### config.mk
export PLATFORM = ihp-sg13g2
export DESIGN_NAME = writeback_unit
export DESIGN_NICKNAME = d
export VERILOG_FILES = /design/src/rtl/wb_pkg.sv /design/src/rtl/load_align.sv /design/src/rtl/writeback_unit.sv
export SDC_FILE = /design/constraint.sdc
export NUM_CORES = 1
export LEC_CHECK = 0
export BUFFER_PORTS_ARGS = -buffer_cell sg13g2_buf_2
export CORE_UTILIZATION = 45
export DETAILED_ROUTE_END_ITERATION = 8
export PLACE_DENSITY = 0.83
export SLEW_MARGIN = 20
export SYNTH_ARGS = -nofsm -noshare
export SYNTH_HDL_FRONTEND = slang
export SYNTH_SLANG_ARGS = --single-unit
### constraint.sdc
create_clock -name clk -period 1 [get_ports clk]
set_clock_uncertainty 0.05 [all_clocks]
set_input_delay 0.05 -clock clk [delete_from_list [all_inputs] [get_ports clk]]
set_output_delay 0.05 -clock clk [all_outputs]
set_load 0.005 [all_outputs]
### src/rtl/wb_pkg.sv
// Shared types and constants for the writeback stage.
package wb_pkg;

    typedef enum logic [1:0] {
        MSZ_B = 2'b00,
        MSZ_H = 2'b01,
        MSZ_W = 2'b10,
        MSZ_X = 2'b11
    } mem_size_t;

    typedef struct packed {
        logic [4:0]  rd_ind;
        logic [31:0] dat;
    } wb_entry_t;

    localparam logic [4:0] REG_ZERO = 5'd0;

    // A write to x0 occupies its slot but must never strobe the register file.
    function automatic logic wr_enable(input logic [4:0] rd);
        return rd != REG_ZERO;
    endfunction

endpackage

### src/rtl/load_align.sv
// Extracts the addressed byte/half/word lane from a load word and extends it.
module load_align
    import wb_pkg::*;
(
    input  logic [31:0] mem_raw_i,
    input  logic [1:0]  mem_addr_lo_i,
    input  logic [1:0]  mem_size_i,
    input  logic        mem_unsigned_i,
    output logic [31:0] dat_o,
    output logic        misalign_o
);

    logic [7:0]  byte_lane;
    logic [15:0] half_lane;

    function automatic logic [31:0] ext8(input logic [7:0] v, input logic uns);
        return uns ? {24'd0, v} : {{24{v[7]}}, v};
    endfunction

    function automatic logic [31:0] ext16(input logic [15:0] v, input logic uns);
        return uns ? {16'd0, v} : {{16{v[15]}}, v};
    endfunction

    assign byte_lane = mem_raw_i[{mem_addr_lo_i, 3'b000} +: 8];
    assign half_lane = mem_raw_i[{mem_addr_lo_i[1], 4'b0000} +: 16];

    always_comb begin
        dat_o      = '0;
        misalign_o = 1'b0;
        case (mem_size_t'(mem_size_i))
            MSZ_B: dat_o = ext8(byte_lane, mem_unsigned_i);
            MSZ_H: begin
                if (mem_addr_lo_i[0]) misalign_o = 1'b1;
                else                  dat_o      = ext16(half_lane, mem_unsigned_i);
            end
            MSZ_W: begin
                if (mem_addr_lo_i != 2'b00) misalign_o = 1'b1;
                else                        dat_o      = mem_raw_i;
            end
            default: misalign_o = 1'b1;
        endcase
    end

endmodule

### src/rtl/writeback_unit.sv
// Final stage: merges ALU and load results into one in-order register-file write
// stream, buffering ALU results that lose arbitration in a small circular FIFO.
module writeback_unit
    import wb_pkg::*;
#(
    parameter int DEPTH = 2,
    parameter int CW    = $clog2(DEPTH + 1)
) (
    input  logic        clk,
    input  logic        rst,
    input  logic        alu_valid,
    output logic        alu_ready,
    input  logic [4:0]  alu_rd_ind,
    input  logic [31:0] alu_dat,
    input  logic        mem_valid,
    output logic        mem_ready,
    input  logic [4:0]  mem_rd_ind,
    input  logic [31:0] mem_raw,
    input  logic [1:0]  mem_addr_lo,
    input  logic [1:0]  mem_size,
    input  logic        mem_unsigned,
    output logic [4:0]  rd_ind,
    output logic [31:0] rd_dat,
    output logic        rd_dat_take,
    output logic [31:0] mem_dat,
    output logic        mem_dat_take,
    output logic        mem_misalign
);

    localparam int PW = (DEPTH > 1) ? $clog2(DEPTH) : 1;

    wb_entry_t       fifo_q [DEPTH];
    logic [PW-1:0]   head_q, head_d, tail_q, tail_d;
    logic [CW-1:0]   occ_q, occ_d;

    logic [4:0]      rd_ind_q, rd_ind_d;
    logic [31:0]     rd_dat_q, rd_dat_d;
    logic [31:0]     mem_dat_q, mem_dat_d;
    logic            rd_take_q, rd_take_d;
    logic            mem_take_q, mem_take_d;
    logic            mis_q, mis_d;

    logic            alu_acc, mem_acc;
    logic            push, pop, iss_alu, iss_mem;
    wb_entry_t       iss_ent, new_ent;
    logic [31:0]     la_dat;
    logic            la_mis;

    function automatic logic [PW-1:0] ptr_inc(input logic [PW-1:0] p);
        return (p == PW'(DEPTH - 1)) ? '0 : p + 1'b1;
    endfunction

    load_align u_align (
        .mem_raw_i      (mem_raw),
        .mem_addr_lo_i  (mem_addr_lo),
        .mem_size_i     (mem_size),
        .mem_unsigned_i (mem_unsigned),
        .dat_o          (la_dat),
        .misalign_o     (la_mis)
    );

    // Readies come from registered occupancy only; a full FIFO refuses even when popping.
    assign alu_ready = (occ_q < CW'(DEPTH));
    assign mem_ready = (occ_q == '0);
    assign alu_acc   = alu_valid & alu_ready;
    assign mem_acc   = mem_valid & mem_ready;
    assign new_ent   = '{rd_ind: alu_rd_ind, dat: alu_dat};

    // Buffered entries are oldest, then the load, then the new ALU result.
    always_comb begin
        pop     = 1'b0;
        push    = 1'b0;
        iss_alu = 1'b0;
        iss_mem = 1'b0;
        iss_ent = fifo_q[head_q];
        if (occ_q != '0) begin
            pop     = 1'b1;
            iss_alu = 1'b1;
            push    = alu_acc;
        end else if (mem_acc) begin
            iss_mem = 1'b1;
            push    = alu_acc;
        end else if (alu_acc) begin
            iss_alu = 1'b1;
            iss_ent = new_ent;
        end
    end

    always_comb begin
        head_d = pop  ? ptr_inc(head_q) : head_q;
        tail_d = push ? ptr_inc(tail_q) : tail_q;
        occ_d  = occ_q;
        if (push && !pop)      occ_d = occ_q + 1'b1;
        else if (pop && !push) occ_d = occ_q - 1'b1;
    end

    always_comb begin
        rd_ind_d   = rd_ind_q;
        rd_dat_d   = rd_dat_q;
        mem_dat_d  = mem_dat_q;
        rd_take_d  = 1'b0;
        mem_take_d = 1'b0;
        mis_d      = 1'b0;
        if (iss_alu) begin
            rd_ind_d  = iss_ent.rd_ind;
            rd_dat_d  = iss_ent.dat;
            rd_take_d = wr_enable(iss_ent.rd_ind);
        end else if (iss_mem) begin
            if (la_mis) begin
                mis_d = 1'b1;
            end else begin
                rd_ind_d   = mem_rd_ind;
                mem_dat_d  = la_dat;
                mem_take_d = wr_enable(mem_rd_ind);
            end
        end
    end

    always_ff @(posedge clk) begin
        if (rst) begin
            head_q     <= '0;
            tail_q     <= '0;
            occ_q      <= '0;
            rd_ind_q   <= '0;
            rd_dat_q   <= '0;
            mem_dat_q  <= '0;
            rd_take_q  <= 1'b0;
            mem_take_q <= 1'b0;
            mis_q      <= 1'b0;
        end else begin
            head_q     <= head_d;
            tail_q     <= tail_d;
            occ_q      <= occ_d;
            rd_ind_q   <= rd_ind_d;
            rd_dat_q   <= rd_dat_d;
            mem_dat_q  <= mem_dat_d;
            rd_take_q  <= rd_take_d;
            mem_take_q <= mem_take_d;
            mis_q      <= mis_d;
        end
    end

    always_ff @(posedge clk) begin
        if (push) fifo_q[tail_q] <= new_ent;
    end

    assign rd_ind       = rd_ind_q;
    assign rd_dat       = rd_dat_q;
    assign mem_dat      = mem_dat_q;
    assign rd_dat_take  = rd_take_q;
    assign mem_dat_take = mem_take_q;
    assign mem_misalign = mis_q;

endmodule
## After elaboration in Yosys (flattened, before gate mapping)

Memories as Yosys holds them, arrays and structs flattened. A register that Yosys moved wholly into a read port is not among the register bits.
Index checks and enable logic that the tools add are counted.

- Eq/ne operators: 3
- $lt $le $gt $ge: 1
- Bitwise operators: 5
- Add/sub/neg operators: 4
- Mux-type cells: 31
- Reduce and logical (&&, ||, !) cells: 17
- Shift-type cells: 2

Operator list:

| kind | number |
|---|---|
| 2-to-1 mux 32 bit | 4 |
| 2-to-1 mux 37 bit | 3 |
| one-hot mux 32 bit (3 select lines) | 1 |
| variable part select 32 x 6 -> 16 bit | 1 |
| variable part select 32 x 6 -> 8 bit | 1 |
| 2-to-1 mux 1 bit | 17 |
| 2-to-1 mux 5 bit | 3 |
| nonzero test 5 bit | 2 |
| nonzero test 2 bit | 4 |
| logical NOT 2 bit | 2 |
| 2-to-1 mux 2 bit | 2 |
| OR reduction 4 bit | 1 |
| inverter 1 bit | 3 |
| one-hot mux 1 bit (3 select lines) | 1 |
| AND reduction 3 bit | 1 |
| OR reduction 3 bit | 1 |
| adder 1 bit (second input constant) | 2 |
| adder 2 x 1 -> 2 bit (second input constant) | 1 |
| AND 1 bit | 2 |
| equality test 2 x 1 -> 1 bit (second input constant) | 1 |
| equality test 2 bit (second input constant) | 1 |
| logical AND 1 bit | 2 |
| logical NOT 1 bit | 2 |
| < comparator 2 bit (second input constant) | 1 |
| 4 further kinds | 4 |

- RAM bits: 74
- Memories: 1
- Output and inout port bits: 74
- Logic and storage cells: 73
- Flip-flop bits (word level): 76

Memories:

| memory | depth | width | rd ports | clocked after memory_dff | wr ports | line | RTL |
|---|---|---|---|---|---|---|---|
| fifo_q | 2 | 37 | 1 | 1 | 1 | writeback_unit.sv:32 | `wb_entry_t fifo_q [DEPTH];` |

## Longest topological paths before layout

Gate-level depths: netlist (run 1).

- Depth after elaboration: 8
- Gate-level depth with buffers: 9

## Modules after synthesis

From an unflattened synthesis (run 1), not the netlist that was laid out.

- Cells, all modules: 697
- Area, all modules: 13,895.8 µm²

By module, submodules not included:

| module | area an instance (µm²) | sequential area each (µm²) | times used | cells each |
|---|---|---|---|---|
| writeback_unit | 12,629.8 | 7,397.3 | 1 | 581 |
| load_align | 1,265.9 | 0.0 | 1 | 116 |

## Worst setup path before layout (run 1)

Ideal clock, no wire load.

- Path kind: register to register
- Start point: register occ_q[1]
- End point: register mem_dat_q[21] (netlist: mem_dat[21])
- Arrival time: 979 ps
- Buffers on the path: 4
- Path slack: -152 ps
- Cell stages (with the launch flop): 10
- Path through: dfrbpq_1 or2_1 buf_4 inv_4 nand4_1 buf_4 a221oi_1 buf_8 buf_16 a21oi_2

- Elaborated cells on any way between the ends: 12

RTL lines:

| element | line | RTL |
|---|---|---|
| from (decl) | writeback_unit.sv:34 | `logic [CW-1:0] occ_q, occ_d;` |
| from (signal assigned) | writeback_unit.sv:123 | `occ_q <= '0;` |
| from (signal assigned) | writeback_unit.sv:133 | `occ_q <= occ_d;` |
| logical NOT 2 bit (*) | writeback_unit.sv:64 | `assign mem_ready = (occ_q == '0);` |
| net mem_ready | writeback_unit.sv:16 | `output logic mem_ready,` |
| AND 1 bit (*) | writeback_unit.sv:66 | `assign mem_acc = mem_valid & mem_ready;` |
| 2-to-1 mux 1 bit | writeback_unit.sv:80 | `end else if (mem_acc) begin` |
| 2-to-1 mux 1 bit | writeback_unit.sv:76 | `if (occ_q != '0) begin` |
| inverter 1 bit (no line) | -- |  |
| AND reduction 3 bit (no line) (*) | -- |  |
| to (signal assigned) | writeback_unit.sv:136 | `mem_dat_q <= mem_dat_d;` |
| to (decl) | writeback_unit.sv:38 | `logic [31:0] mem_dat_q, mem_dat_d;` |

The timed path passes the listed nets; every way through them passes the cells marked *.
A chain may end at the register's enable or synchronous reset.

## Worst setup path after layout (run 1)

- Start point: register occ_q[1]
- End point: register mem_dat_q[8] (netlist: mem_dat[8])

- Cells in the longest elaborated chain, start to end: 7
- Elaborated cells on any way between the ends: 12

RTL lines:

| element | line | RTL |
|---|---|---|
| < comparator 2 bit | writeback_unit.sv:63 | `assign alu_ready = (occ_q < CW'(DEPTH));` |
| AND 1 bit | writeback_unit.sv:65 | `assign alu_acc = alu_valid & alu_ready;` |
| 2-to-1 mux 1 bit | writeback_unit.sv:83 | `end else if (alu_acc) begin` |
| 2-to-1 mux 1 bit | writeback_unit.sv:80 |  |
| 2-to-1 mux 1 bit | writeback_unit.sv:76 |  |
| inverter 1 bit (no line) | -- |  |
| AND reduction 3 bit (no line) (*) | -- |  |

Every way passes the cells marked *; elsewhere a longest branch is shown, timed or not.

==> flow_metrics.py, run 1 <==
metrics = {
    "critical_path": {
        "cp.arrival_ps": 1380,
        "crit_start": "occ_q[1]",
        "ff2ff_setup_slack_ps": -210,
        "r2r_end": "mem_dat[8]",
        "cpMostUsedCell": "buf_8",
        "required_ps": 1170,
        "endpoint": "mem_dat[8]",
        "worstSetupEndpointType": "flip-flop",
        "cp_max_fo": 8,
        "r2r_start": "occ_q[1]",
        "cpPeakStageDelay_ps": 180,
        "ff2ff_path_depth": 9,
        "critical_path.cell_chain": "or2_1 > inv_4 > buf_8 > nand2_2 > nor2_2 > buf_8 > buf_8 > o21ai_1 > a21oi_1",
        "cp-start-kind": "flip-flop",
        "critPathKind": "reg -> reg",
        "crit_slowest_cell": "dfrbpq_2",
    },
    "power_and_ir_drop": {
        "peakVddDrop_mv": 9.20,
        "p_per_area_mw_per_mm2": 945,
        "totalPowerFinal_w": 0.0197,
        "p_leak_nw": 766,
    },
    "cts": {
        "cts.clk_slew.worst_paths_ps": 30,
        "cts.htree.levels": 5,
        "clockBufferDepth": 3,
        "cts_tree": "built",
        "cts_buffers": 49,
        "cts_sinks": 151,
        "insertion_delay_ps": 370,
        "clockRootBuffer": "buf_8",
    },
    "sta": {
        "hold_violations": 0,
        "post-route-period-util_pct": 121,
        "period_minus_slack_ps": 1210,
        "rsz0062_at_grt": "true",
        "tightest_slew_ps": 261,
        "fmax_ghz": 0.826,
        "finalSetupViolCount": 146,
        "finalMaxSlewViolations": 0,
        "fin_ws_ps": -210,
        "worst_slew_margin_rel_pct": 89.6,
        "fanout_violations": 1,
    },
    "grt": {
        "grt_pass1_wl_mm": 51.3,
        "grt_pass1_vias": 7109,
        "grt_overflow_total": 0,
        "grt_max_degree": 17,
        "antenna_found_initial": 0,
        "grt_use_total_pct": 10.4,
    },
    "placement": {
        "dp_cells": 1055,
        "dp_hpwl_mm": 21.9,
        "routabilityCongestion": 0.579,
        "postPlaceCellArea_sq_mm": 0.0168,
        "port_buffers": 156,
    },
    "cells_and_area": {
        "nNetsFinal": 1287,
        "nFillCells": 1142,
        "syn_to_final_growth_pct": 55.0,
        "layout-drive-gt1-share_pct": 30.5,
        "stdcell_count": 1211,
        "utilization_pct": 71.0,
        "diodes": 0,
        "design_area_sq_mm": 0.0208,
    },
    "route": {
        "wl_metal3_mm": 14.0,
        "dr.pass1.iters": 5,
        "post_drt_wl_per_cell_microns": 28.5,
        "drt_iter0_markers": 467,
        "wl_metal4_mm": 1.29,
        "viasPerCell": 5.70,
        "route.layer.metal2.wl_mm": 19.2,
        "drc": 0,
        "drt_wl_total_mm": 34.5,
        "ant_nets": 0,
        "vias": 6905,
    },
    "die": {
        "core_sq_mm": 0.0293,
        "taps": 0,
        "ios": 157,
        "start_util_pct": 45.8,
        "die_w_microns": 208,
        "die_area_sq_mm": 0.0432,
        "die_h_microns": 208,
        "rows": 45,
    },
    "synth": {
        "ys_seq_elements": 151,
        "yosysSeqAreaShare_pct": 55.1,
        "yosys_warnings": 1,
        "synth_area_sq_mm": 0.0134,
        "syn_avg_cell_area_sq_um": 19.6,
        "synth_cells": 687,
        "ys_types": 31,
    },
    "worst_hold_path": {
        "hold_path.class": "in -> reg",
    },
    "flow_run": {
        "maxCapViolCount": 0,
    },
    "status": {
        "status": "finished, violations left",
        "violations": "fanout limit, setup timing",
    },
}
how the worst min path moves through the flow:
stage,from,to,slack (ps),cells past startpoint
after floorplan,mem_rd_ind[0],rd_ind[0],100,2
after global placement,mem_raw[18],mem_dat[18],180,3
after detailed placement,mem_raw[31],mem_dat[31],190,3
after CTS,alu_rd_ind[4],fifo_q[0][36],-170,2
after global routing,mem_raw[5],mem_dat[5],10,5
final,mem_raw[5],mem_dat[5],20,5
cell usage after synthesis:
| cell type | number | share of area, % |
|---|---|---|
| nand4_1 | 1 | 0.081 |
| nand3b_1 | 1 | 0.095 |
| nand2_1 | 50 | 2.7 |
| a221oi_1 | 21 | 2.3 |
| and3_1 | 5 | 0.47 |
| and2_1 | 7 | 0.47 |
| nand2b_1 | 24 | 1.6 |
| or2_1 | 9 | 0.61 |
| nor2b_1 | 9 | 0.61 |
| dfrbpq_1 | 151 | 55 |
| buf_4 | 6 | 0.65 |
| inv_4 | 1 | 0.081 |
| tiehi | 1 | 0.054 |
| nor3_2 | 1 | 0.12 |
| buf_16 | 2 | 0.68 |
| xnor2_1 | 2 | 0.22 |
| nor4_1 | 1 | 0.081 |
| inv_1 | 25 | 1.0 |
| a22oi_1 | 16 | 1.3 |
| nor4_2 | 1 | 0.16 |
| nor2_1 | 50 | 2.7 |
| mux2_1 | 110 | 15 |
| nor3_1 | 12 | 0.81 |
| a21oi_1 | 63 | 4.3 |
| a21oi_2 | 11 | 1.2 |
| buf_8 | 8 | 1.4 |
| buf_2 | 18 | 1.2 |
| o21ai_1 | 59 | 4.0 |
| nor2_2 | 1 | 0.081 |
| nand3_1 | 1 | 0.068 |
| buf_1 | 20 | 1.1 |
cell type report:
cell class / count / area, sq um / area share [%]
clock buffers: 49 / 1500 / 7.22
inverters: 26 / 147 / 0.706
flip-flops and latches: 151 / 7400 / 35.6
multi-input cells: 455 / 5510 / 26.5
repair buffers: 370 / 5110 / 24.5
tie cells: 151 / 1100 / 5.26
clock inverters: 9 / 49.0 / 0.235
power by group:
group	total [W]	internal (W)	switching, W
registers	0.00994	0.00955	0.000382
logic	0.00277	0.00166	0.00111
clock network	0.00697	0.00477	0.00220
layout by cell type, fill, tap and decap left out:
cell / synthesis / final
buf_2: 18 / 172
tiehi: 1 / 151
dfrbpq_1: 151 / 148
mux2_1: 110 / 109
buf_8: 8 / 77
dlygate4sd3_1: 0 / 74
o21ai_1: 59 / 59
buf_1: 20 / 57
nor2_1: 50 / 45
a21oi_2: 11 / 39
a21oi_1: 63 / 35
inv_1: 25 / 34
buf_16: 2 / 34
nand2_1: 50 / 32
nand2b_1: 24 / 24
a221oi_1: 21 / 21
nand2_2: 0 / 18
a22oi_1: 16 / 16
nor3_2: 1 / 10
or2_1: 9 / 9
nor2b_1: 9 / 9
nor2_2: 1 / 6
and2_1: 7 / 5
and3_1: 5 / 5
buf_4: 6 / 5
nor3_1: 12 / 3
dfrbpq_2: 0 / 3
and2_2: 0 / 2
xnor2_1: 2 / 2
inv_4: 1 / 1
nand3b_1: 1 / 1
nand3_1: 1 / 1
nand4_1: 1 / 1
mux2_2: 0 / 1
nor4_2: 1 / 1
nor4_1: 1 / 1
stage by stage:
step	setup WS, ps	hold WS, ps	TNS, ps
after floorplan	-129	95.6	-4220
after global placement	-193	181	-11050
after global routing	-282	14.0	-26540
after detailed placement	-220	187	-14300
final	-210	15.7	-18330
after CTS	-141	-172	-13360
flip-flops by register name, indices dropped and copies added, names as in the netlist, named ones only:
register and count:
mem_dat 32, rd_dat_take 1, head_q 1, occ_q 2, mem_dat_take 1, fifo_q 74, rd_dat 32, tail_q 1
mem_misalign 1, rd_ind 5
what timing repair did:
item	CTS	global route
resized for setup	76	60
endpoints found under the hold margin	147	4
pin swaps	23	39
hold buffers	72	2
setup endpoints to repair	132	147
setup buffers	17	9
metal layers:
metal | up-vias | part of all wire, % | GRT usage (%)
Metal1 | 3419 | - | -
Metal2 | 3250 | 56 | 27.1
Metal3 | 236 | 41 | 15.5
Metal4 | 0 | 3.7 | 0.360
Metal5 | - | 0 | 0
worst max-delay path, delay by kind of cell (launching register included):
kind / cells / cell delay (ps)
buffers and inverters: 4 / 310
AO/OA/AOI/OAI: 2 / 230
flip-flops: 1 / 180
AND/OR/NAND/NOR: 3 / 290
logic make-up (layout without fill, tap and decap cells):
logic type	count (synthesis)	in the layout	share of synthesized area [%]
compound gates	170	170	13.0
xor+xnor	2	2	0.216
buf+inv	80	454	6.12
flops	151	151	55.1
mux	110	110	14.9
other cells	1	151	0.0540
simple gates	173	173	10.7
(Power assumes the default switching activity.)
==> inputs of run 2 (changes only) <==
- PLACE_DENSITY: 0.83 -> 0.75
==> run 2 against run 1 <==
Effect of this change: largest power group unchanged; largest cell class unchanged; the run still ends with fanout limit, setup timing unresolved; clock power shrank 0.9%; combinational power is essentially flat; sequential share of layout area shrank 0.40 points.
==> flow_metrics.py, run 2 (synthesis results as in run 1) <==
metrics = {
    "die": {
        "die_area_sq_mm": 0.0432,
        "core_sq_mm": 0.0293,
        "die_w_microns": 208,
        "rows": 45,
        "taps": 0,
        "die_h_microns": 208,
        "ios": 157,
        "start_util_pct": 45.8,
    },
    "status": {
        "status": "finished, violations left",
        "violations": "fanout limit, setup timing",
    },
    "placement": {
        "port_buffers": 156,
        "dp_hpwl_mm": 21.9,
        "routabilityCongestion": 0.575,
        "dp_cells": 1063,
    },
    "sta": {
        "fmax_ghz": 0.816,
        "fin_ws_ps": -225,
        "finalMaxSlewViolations": 0,
        "post-route-period-util_pct": 123,
        "tightest_slew_ps": 267,
        "worst_slew_margin_rel_pct": 89.3,
        "hold_violations": 0,
        "rsz0062_at_grt": "true",
        "fanout_violations": 1,
        "finalSetupViolCount": 145,
        "period_minus_slack_ps": 1230,
        "hold_slack_ps": 57.2,
        "setup-tns-final_ps": -15440,
    },
    "critical_path": {
        "cp-start-kind": "flip-flop",
        "r2r_start": "occ_q[0]",
        "cp.arrival_ps": 1430,
        "ff2ff_setup_slack_ps": -230,
        "worstSetupEndpointType": "flip-flop",
        "endpoint": "rd_dat[16]",
        "r2r_end": "rd_dat[16]",
        "required_ps": 1200,
        "ff2ff_path_depth": 11,
        "crit_start": "occ_q[0]",
        "critPathKind": "reg -> reg",
        "cp_max_fo": 7,
    },
    "power_and_ir_drop": {
        "p_per_area_mw_per_mm2": 931,
        "p_leak_nw": 745,
        "peakVddDrop_mv": 15.7,
        "totalPowerFinal_w": 0.0196,
    },
    "worst_hold_path": {
        "hold_path.class": "in -> reg",
    },
    "cells_and_area": {
        "stdcell_count": 1226,
        "syn_to_final_growth_pct": 56.8,
        "final_cell_mix": "buf_2 (182), tiehi (151), dfrbpq_1 (148), mux2_1 (109), buf_8 (83)",
        "nNetsFinal": 1302,
        "largest_reg_flops": 74,
        "diodes": 0,
        "layout-drive-gt1-share_pct": 32.1,
        "nFillCells": 1171,
        "layout.cells.most_common": "buf_2",
        "regMostFlops": "fifo_q",
    },
    "route": {
        "drt_iter0_markers": 302,
        "dr.pass1.iters": 4,
        "ant_nets": 0,
        "drc": 0,
        "post_drt_wl_per_cell_microns": 25.8,
        "drt_wl_total_mm": 31.6,
        "viasPerCell": 5.38,
        "vias": 6602,
    },
    "grt": {
        "grt_use_total_pct": 9.54,
        "grt_max_degree": 17,
        "grt_pass1_vias": 7008,
        "antenna_found_initial": 0,
        "grt_pass1_wl_mm": 47.1,
        "grt_overflow_total": 0,
    },
    "cts": {
        "cts_tree": "built",
        "cts_sinks": 151,
        "cts_buffers": 49,
        "cts.htree.levels": 5,
        "clockRootBuffer": "buf_8",
        "clockBufferDepth": 3,
        "insertion_delay_ps": 370,
        "cts.clk_slew.worst_paths_ps": 30,
    },
    "flow_run": {
        "maxCapViolCount": 0,
    },
}
==> run 2: cell types whose count changed in the layout (fill, tap and decap cells not counted), moves of 5 or more <==
cell     change
a21oi_1      -5
a21oi_2      +5
buf_2       +10
buf_8        +6
nand2_1      -6
nand2_2      +6
==> run 2: worst min path at each step <==
stage                              start             to  slack, ps  cells past startpoint
after floorplan            mem_rd_ind[0]      rd_ind[0]        100                      2
after global placement     mem_rd_ind[1]      rd_ind[1]        170                      3
after detailed placement   mem_rd_ind[1]      rd_ind[1]        170                      3
after CTS                  alu_rd_ind[2]  fifo_q[0][34]       -160                      2
after global routing          mem_raw[6]     mem_dat[6]         50                      5
final                     mem_addr_lo[1]    mem_dat[23]         60                      5
==> run 2: worst max-delay path, stage by stage, from the launching register on <==
cell and delay [ps]:
dfrbpq_2 190, or2_1 100, buf_1 80, buf_2 80
nor2_2 40, buf_2 80, buf_8 90, buf_8 80
buf_16 70, a221oi_1 120, a21oi_1 70, nor2_1 70
==> run 2: layout make-up <==
class	instances	area (sq um)	area share [%]
clock buffers	49	1500	7.14
repair buffers	385	5310	25.2
multi-input cells	455	5560	26.4
clock inverters	9	49.0	0.233
inverters	26	147	0.698
flip-flops and latches	151	7400	35.2
tie cells	151	1100	5.20
==> run 2: through the flow <==
stage | setup WS [ps] | utilization, % | instance area [sq um]
3_5_place_dp | -232 | 57.5 | 16900
4_1_cts | -107 | 69.2 | 20300
6_report | -225 | 71.8 | 21100
3_3_place_gp | -267 | 57.5 | 16900
2_1_floorplan | -129 | - | 14600
5_1_grt | -314 | 71.8 | 21100
==> run 2: routing by layer <==
layer | share of wire [%] | global-route usage [%] | wire [microns]
Metal4 | 3.0 | 0.226 | 954
Metal5 | 0 | 0 | 0
Metal2 | 56 | 24.3 | 17700
Metal3 | 41 | 14.6 | 13000
==> run 2: power by group <==
group | internal [W] | switching [W] | total, W
Combinational | 0.00172 | 0.00106 | 0.00278
Clock | 0.00477 | 0.00214 | 0.00691
Sequential | 0.00955 | 0.000359 | 0.00991
Total | 0.0160 | 0.00356 | 0.0196
==> run 2: what timing repair did <==
item,4_1_cts,5_1_grt
setup endpoints to repair,145,148
setup buffers,23,11
hold buffers,72,3
endpoints found under the hold margin,143,4
gates resized for setup,67,87
cloned,0,0
pin swaps,19,31
==> inputs of run 3 (changes only) <==
--- a/config.mk
+++ b/config.mk
@@ -8,2 +8,3 @@
 export BUFFER_PORTS_ARGS = -buffer_cell sg13g2_buf_2
+export CORE_ASPECT_RATIO = 0.7
 export CORE_UTILIZATION = 45
@@ -11,3 +12,3 @@
 export PLACE_DENSITY = 0.75
-export SLEW_MARGIN = 20
+export SLEW_MARGIN = 0
 export SYNTH_ARGS = -nofsm -noshare
==> constraint.sdc (replaced) <==
create_clock -name clk -period 1 [get_ports clk]
set_clock_uncertainty 0.05 [all_clocks]
set_input_delay 0.1 -clock clk [delete_from_list [all_inputs] [get_ports clk]]
set_output_delay 0.1 -clock clk [all_outputs]
set_load 0.005 [all_outputs]
==> run 3 against run 2 <==
Effect of this change: the run still ends with fanout limit, setup timing unresolved; maximum frequency up 4.3%; hold slack worse by 18 ps; cell area decreased by 2.2%; critical path depth shrank 2; sequential share of layout area grew 0.77 points; critical path type unchanged; via count is 0.71% lower; register-to-register slack gained 50 ps; critical endpoint is now rd_dat[28]; global-route usage up 0.071 points; combinational power fell by 4%.
==> flow_metrics.py, run 3 (synthesis results as in run 1) <==
metrics = {
    "cts": {
        "cts_sinks": 151,
        "cts.clk_slew.worst_paths_ps": 30,
        "clockBufferDepth": 3,
        "insertion_delay_ps": 360,
        "cts.htree.levels": 5,
        "cts_buffers": 49,
        "clockRootBuffer": "buf_8",
        "cts_tree": "built",
    },
    "critical_path": {
        "crit_start": "occ_q[0]",
        "critPathKind": "reg -> reg",
        "cp_max_fo": 7,
        "required_ps": 1190,
        "worstSetupEndpointType": "flip-flop",
        "cp-start-kind": "flip-flop",
        "cp.arrival_ps": 1370,
        "r2r_start": "occ_q[0]",
    },
    "route": {
        "ant_nets": 0,
        "post_drt_wl_per_cell_microns": 26.3,
        "wl_metal3_mm": 13.7,
        "top_layer": "Metal5",
        "vias": 6555,
        "route.layer.metal2.wl_mm": 17.2,
        "drt_iter0_markers": 464,
        "drc": 0,
        "dr.pass1.iters": 5,
        "drt_wl_total_mm": 31.7,
        "viasPerCell": 5.43,
        "wl_metal4_microns": 887,
    },
    "power_and_ir_drop": {
        "p_leak_nw": 725,
        "totalPowerFinal_w": 0.0195,
        "pwr-share-comb_pct": 13.7,
        "p_per_area_mw_per_mm2": 946,
        "peakVddDrop_mv": 10.4,
        "clkPwrFrac_pct": 35.3,
        "switching_share_pct": 18.0,
        "power.internal_w": 0.0160,
        "p_switching_w": 0.00351,
        "power_frac_seq_pct": 51.0,
    },
    "sta": {
        "hold_slack_ps": 39.7,
        "post-route-period-util_pct": 117,
        "period_minus_slack_ps": 1170,
        "finalMaxSlewViolations": 0,
        "rsz0062_at_grt": "true",
        "fin_ws_ps": -175,
        "fanout_violations": 1,
        "finalSetupViolCount": 149,
        "hold_violations": 0,
        "tightest_slew_ps": 272,
        "worst_slew_margin_rel_pct": 89.2,
        "fmax_ghz": 0.851,
    },
    "die": {
        "ios": 157,
        "start_util_pct": 46.6,
        "die_w_microns": 241,
        "core_sq_mm": 0.0288,
        "taps": 0,
        "die_h_microns": 180,
        "rows": 37,
        "die_area_sq_mm": 0.0434,
    },
    "cells_and_area": {
        "layout.cells.most_common": "buf_2",
        "multiInputGateArea_sq_mm": 0.00543,
        "final_cell_mix": "buf_2 (179), tiehi (151), dfrbpq_1 (149), mux2_1 (109), buf_8 (75)",
        "diodes": 0,
        "utilization_pct": 71.5,
        "nFillCells": 1188,
        "syn_to_final_growth_pct": 53.4,
        "design_area_sq_mm": 0.0206,
        "largest_reg_flops": 74,
        "regMostFlops": "fifo_q",
        "layout-drive-gt1-share_pct": 29.4,
        "register_area_sq_mm": 0.00740,
        "nNetsFinal": 1283,
    },
    "worst_hold_path": {
        "hp-start": "mem_raw[6]",
        "hold_path.class": "in -> reg",
    },
    "grt": {
        "grt_use_total_pct": 9.61,
        "grt_max_degree": 17,
        "antenna_found_initial": 0,
        "grt_overflow_total": 0,
        "grt_pass1_vias": 7100,
        "grt_pass1_wl_mm": 47.7,
    },
    "placement": {
        "port_buffers": 156,
        "dp_hpwl_mm": 22.4,
        "routabilityCongestion": 0.523,
        "preCtsSetupSlack_ps": -318,
        "postPlaceCellArea_sq_mm": 0.0168,
    },
    "status": {
        "status": "finished, violations left",
        "violations": "fanout limit, setup timing",
    },
    "flow_run": {
        "maxCapViolCount": 0,
    },
}
run 3: critical path, stage by stage, from the launching register on:
cell and delay (ps):
dfrbpq_1 180, or2_1 140, buf_2 100, nor2_2 140, buf_2 120, buf_8 90, buf_16 70, a221oi_1 30
a21oi_1 80, nor2_1 40
run 3: through the flow:
stage	std cells	TNS [ps]
4_1_cts	1195	-9090
6_report	1208	-17690
3_3_place_gp	1056	-19690
5_1_grt	1208	-28560
3_5_place_dp	1056	-21260
2_1_floorplan	837	-4220
run 3: per-layer routing:
layer / vias to the layer above / GRT usage, %
Metal1: 3416 / -
Metal3: 159 / 15.5
Metal2: 2978 / 23.7
Metal4: 2 / 0.177
Metal5: - / 0
run 3: final cells by class:
type | instances | share of cell area (%)
clock buffer | 50 | 7.34
clock inverter | 9 | 0.238
inverter | 26 | 0.713
multi-input combinational | 455 | 26.4
sequential | 151 | 35.9
tie | 151 | 5.32
timing repair buffer | 366 | 24.1
run 3: worst paths after layout:
check	to	slack (ps)	cells after the start
max	rd_dat[28]	-170	9
min	mem_dat[6]	40	5
max reg2reg	rd_dat[28]	-170	9
min reg2reg	rd_dat[27]	250	2
run 3: repair_timing:
action	CTS	global route
setup endpoints to repair	143	149
gates resized for setup	70	49
pin swaps	31	8
hold buffers	67	0
setup buffers	13	15
hold endpoints to repair	140	0
run 3: power by group through the flow:
stage | combinational [W] | clock, W | sequential (W)
2_1_floorplan | 0.00143 | 0 | 0.00985
3_3_place_gp | 0.00212 | 0 | 0.00994
3_5_place_dp | 0.00216 | 0 | 0.00997
4_1_cts | 0.00252 | 0.00692 | 0.00993
5_1_grt | 0.00289 | 0.00724 | 0.0100
6_report | 0.00267 | 0.00688 | 0.00993
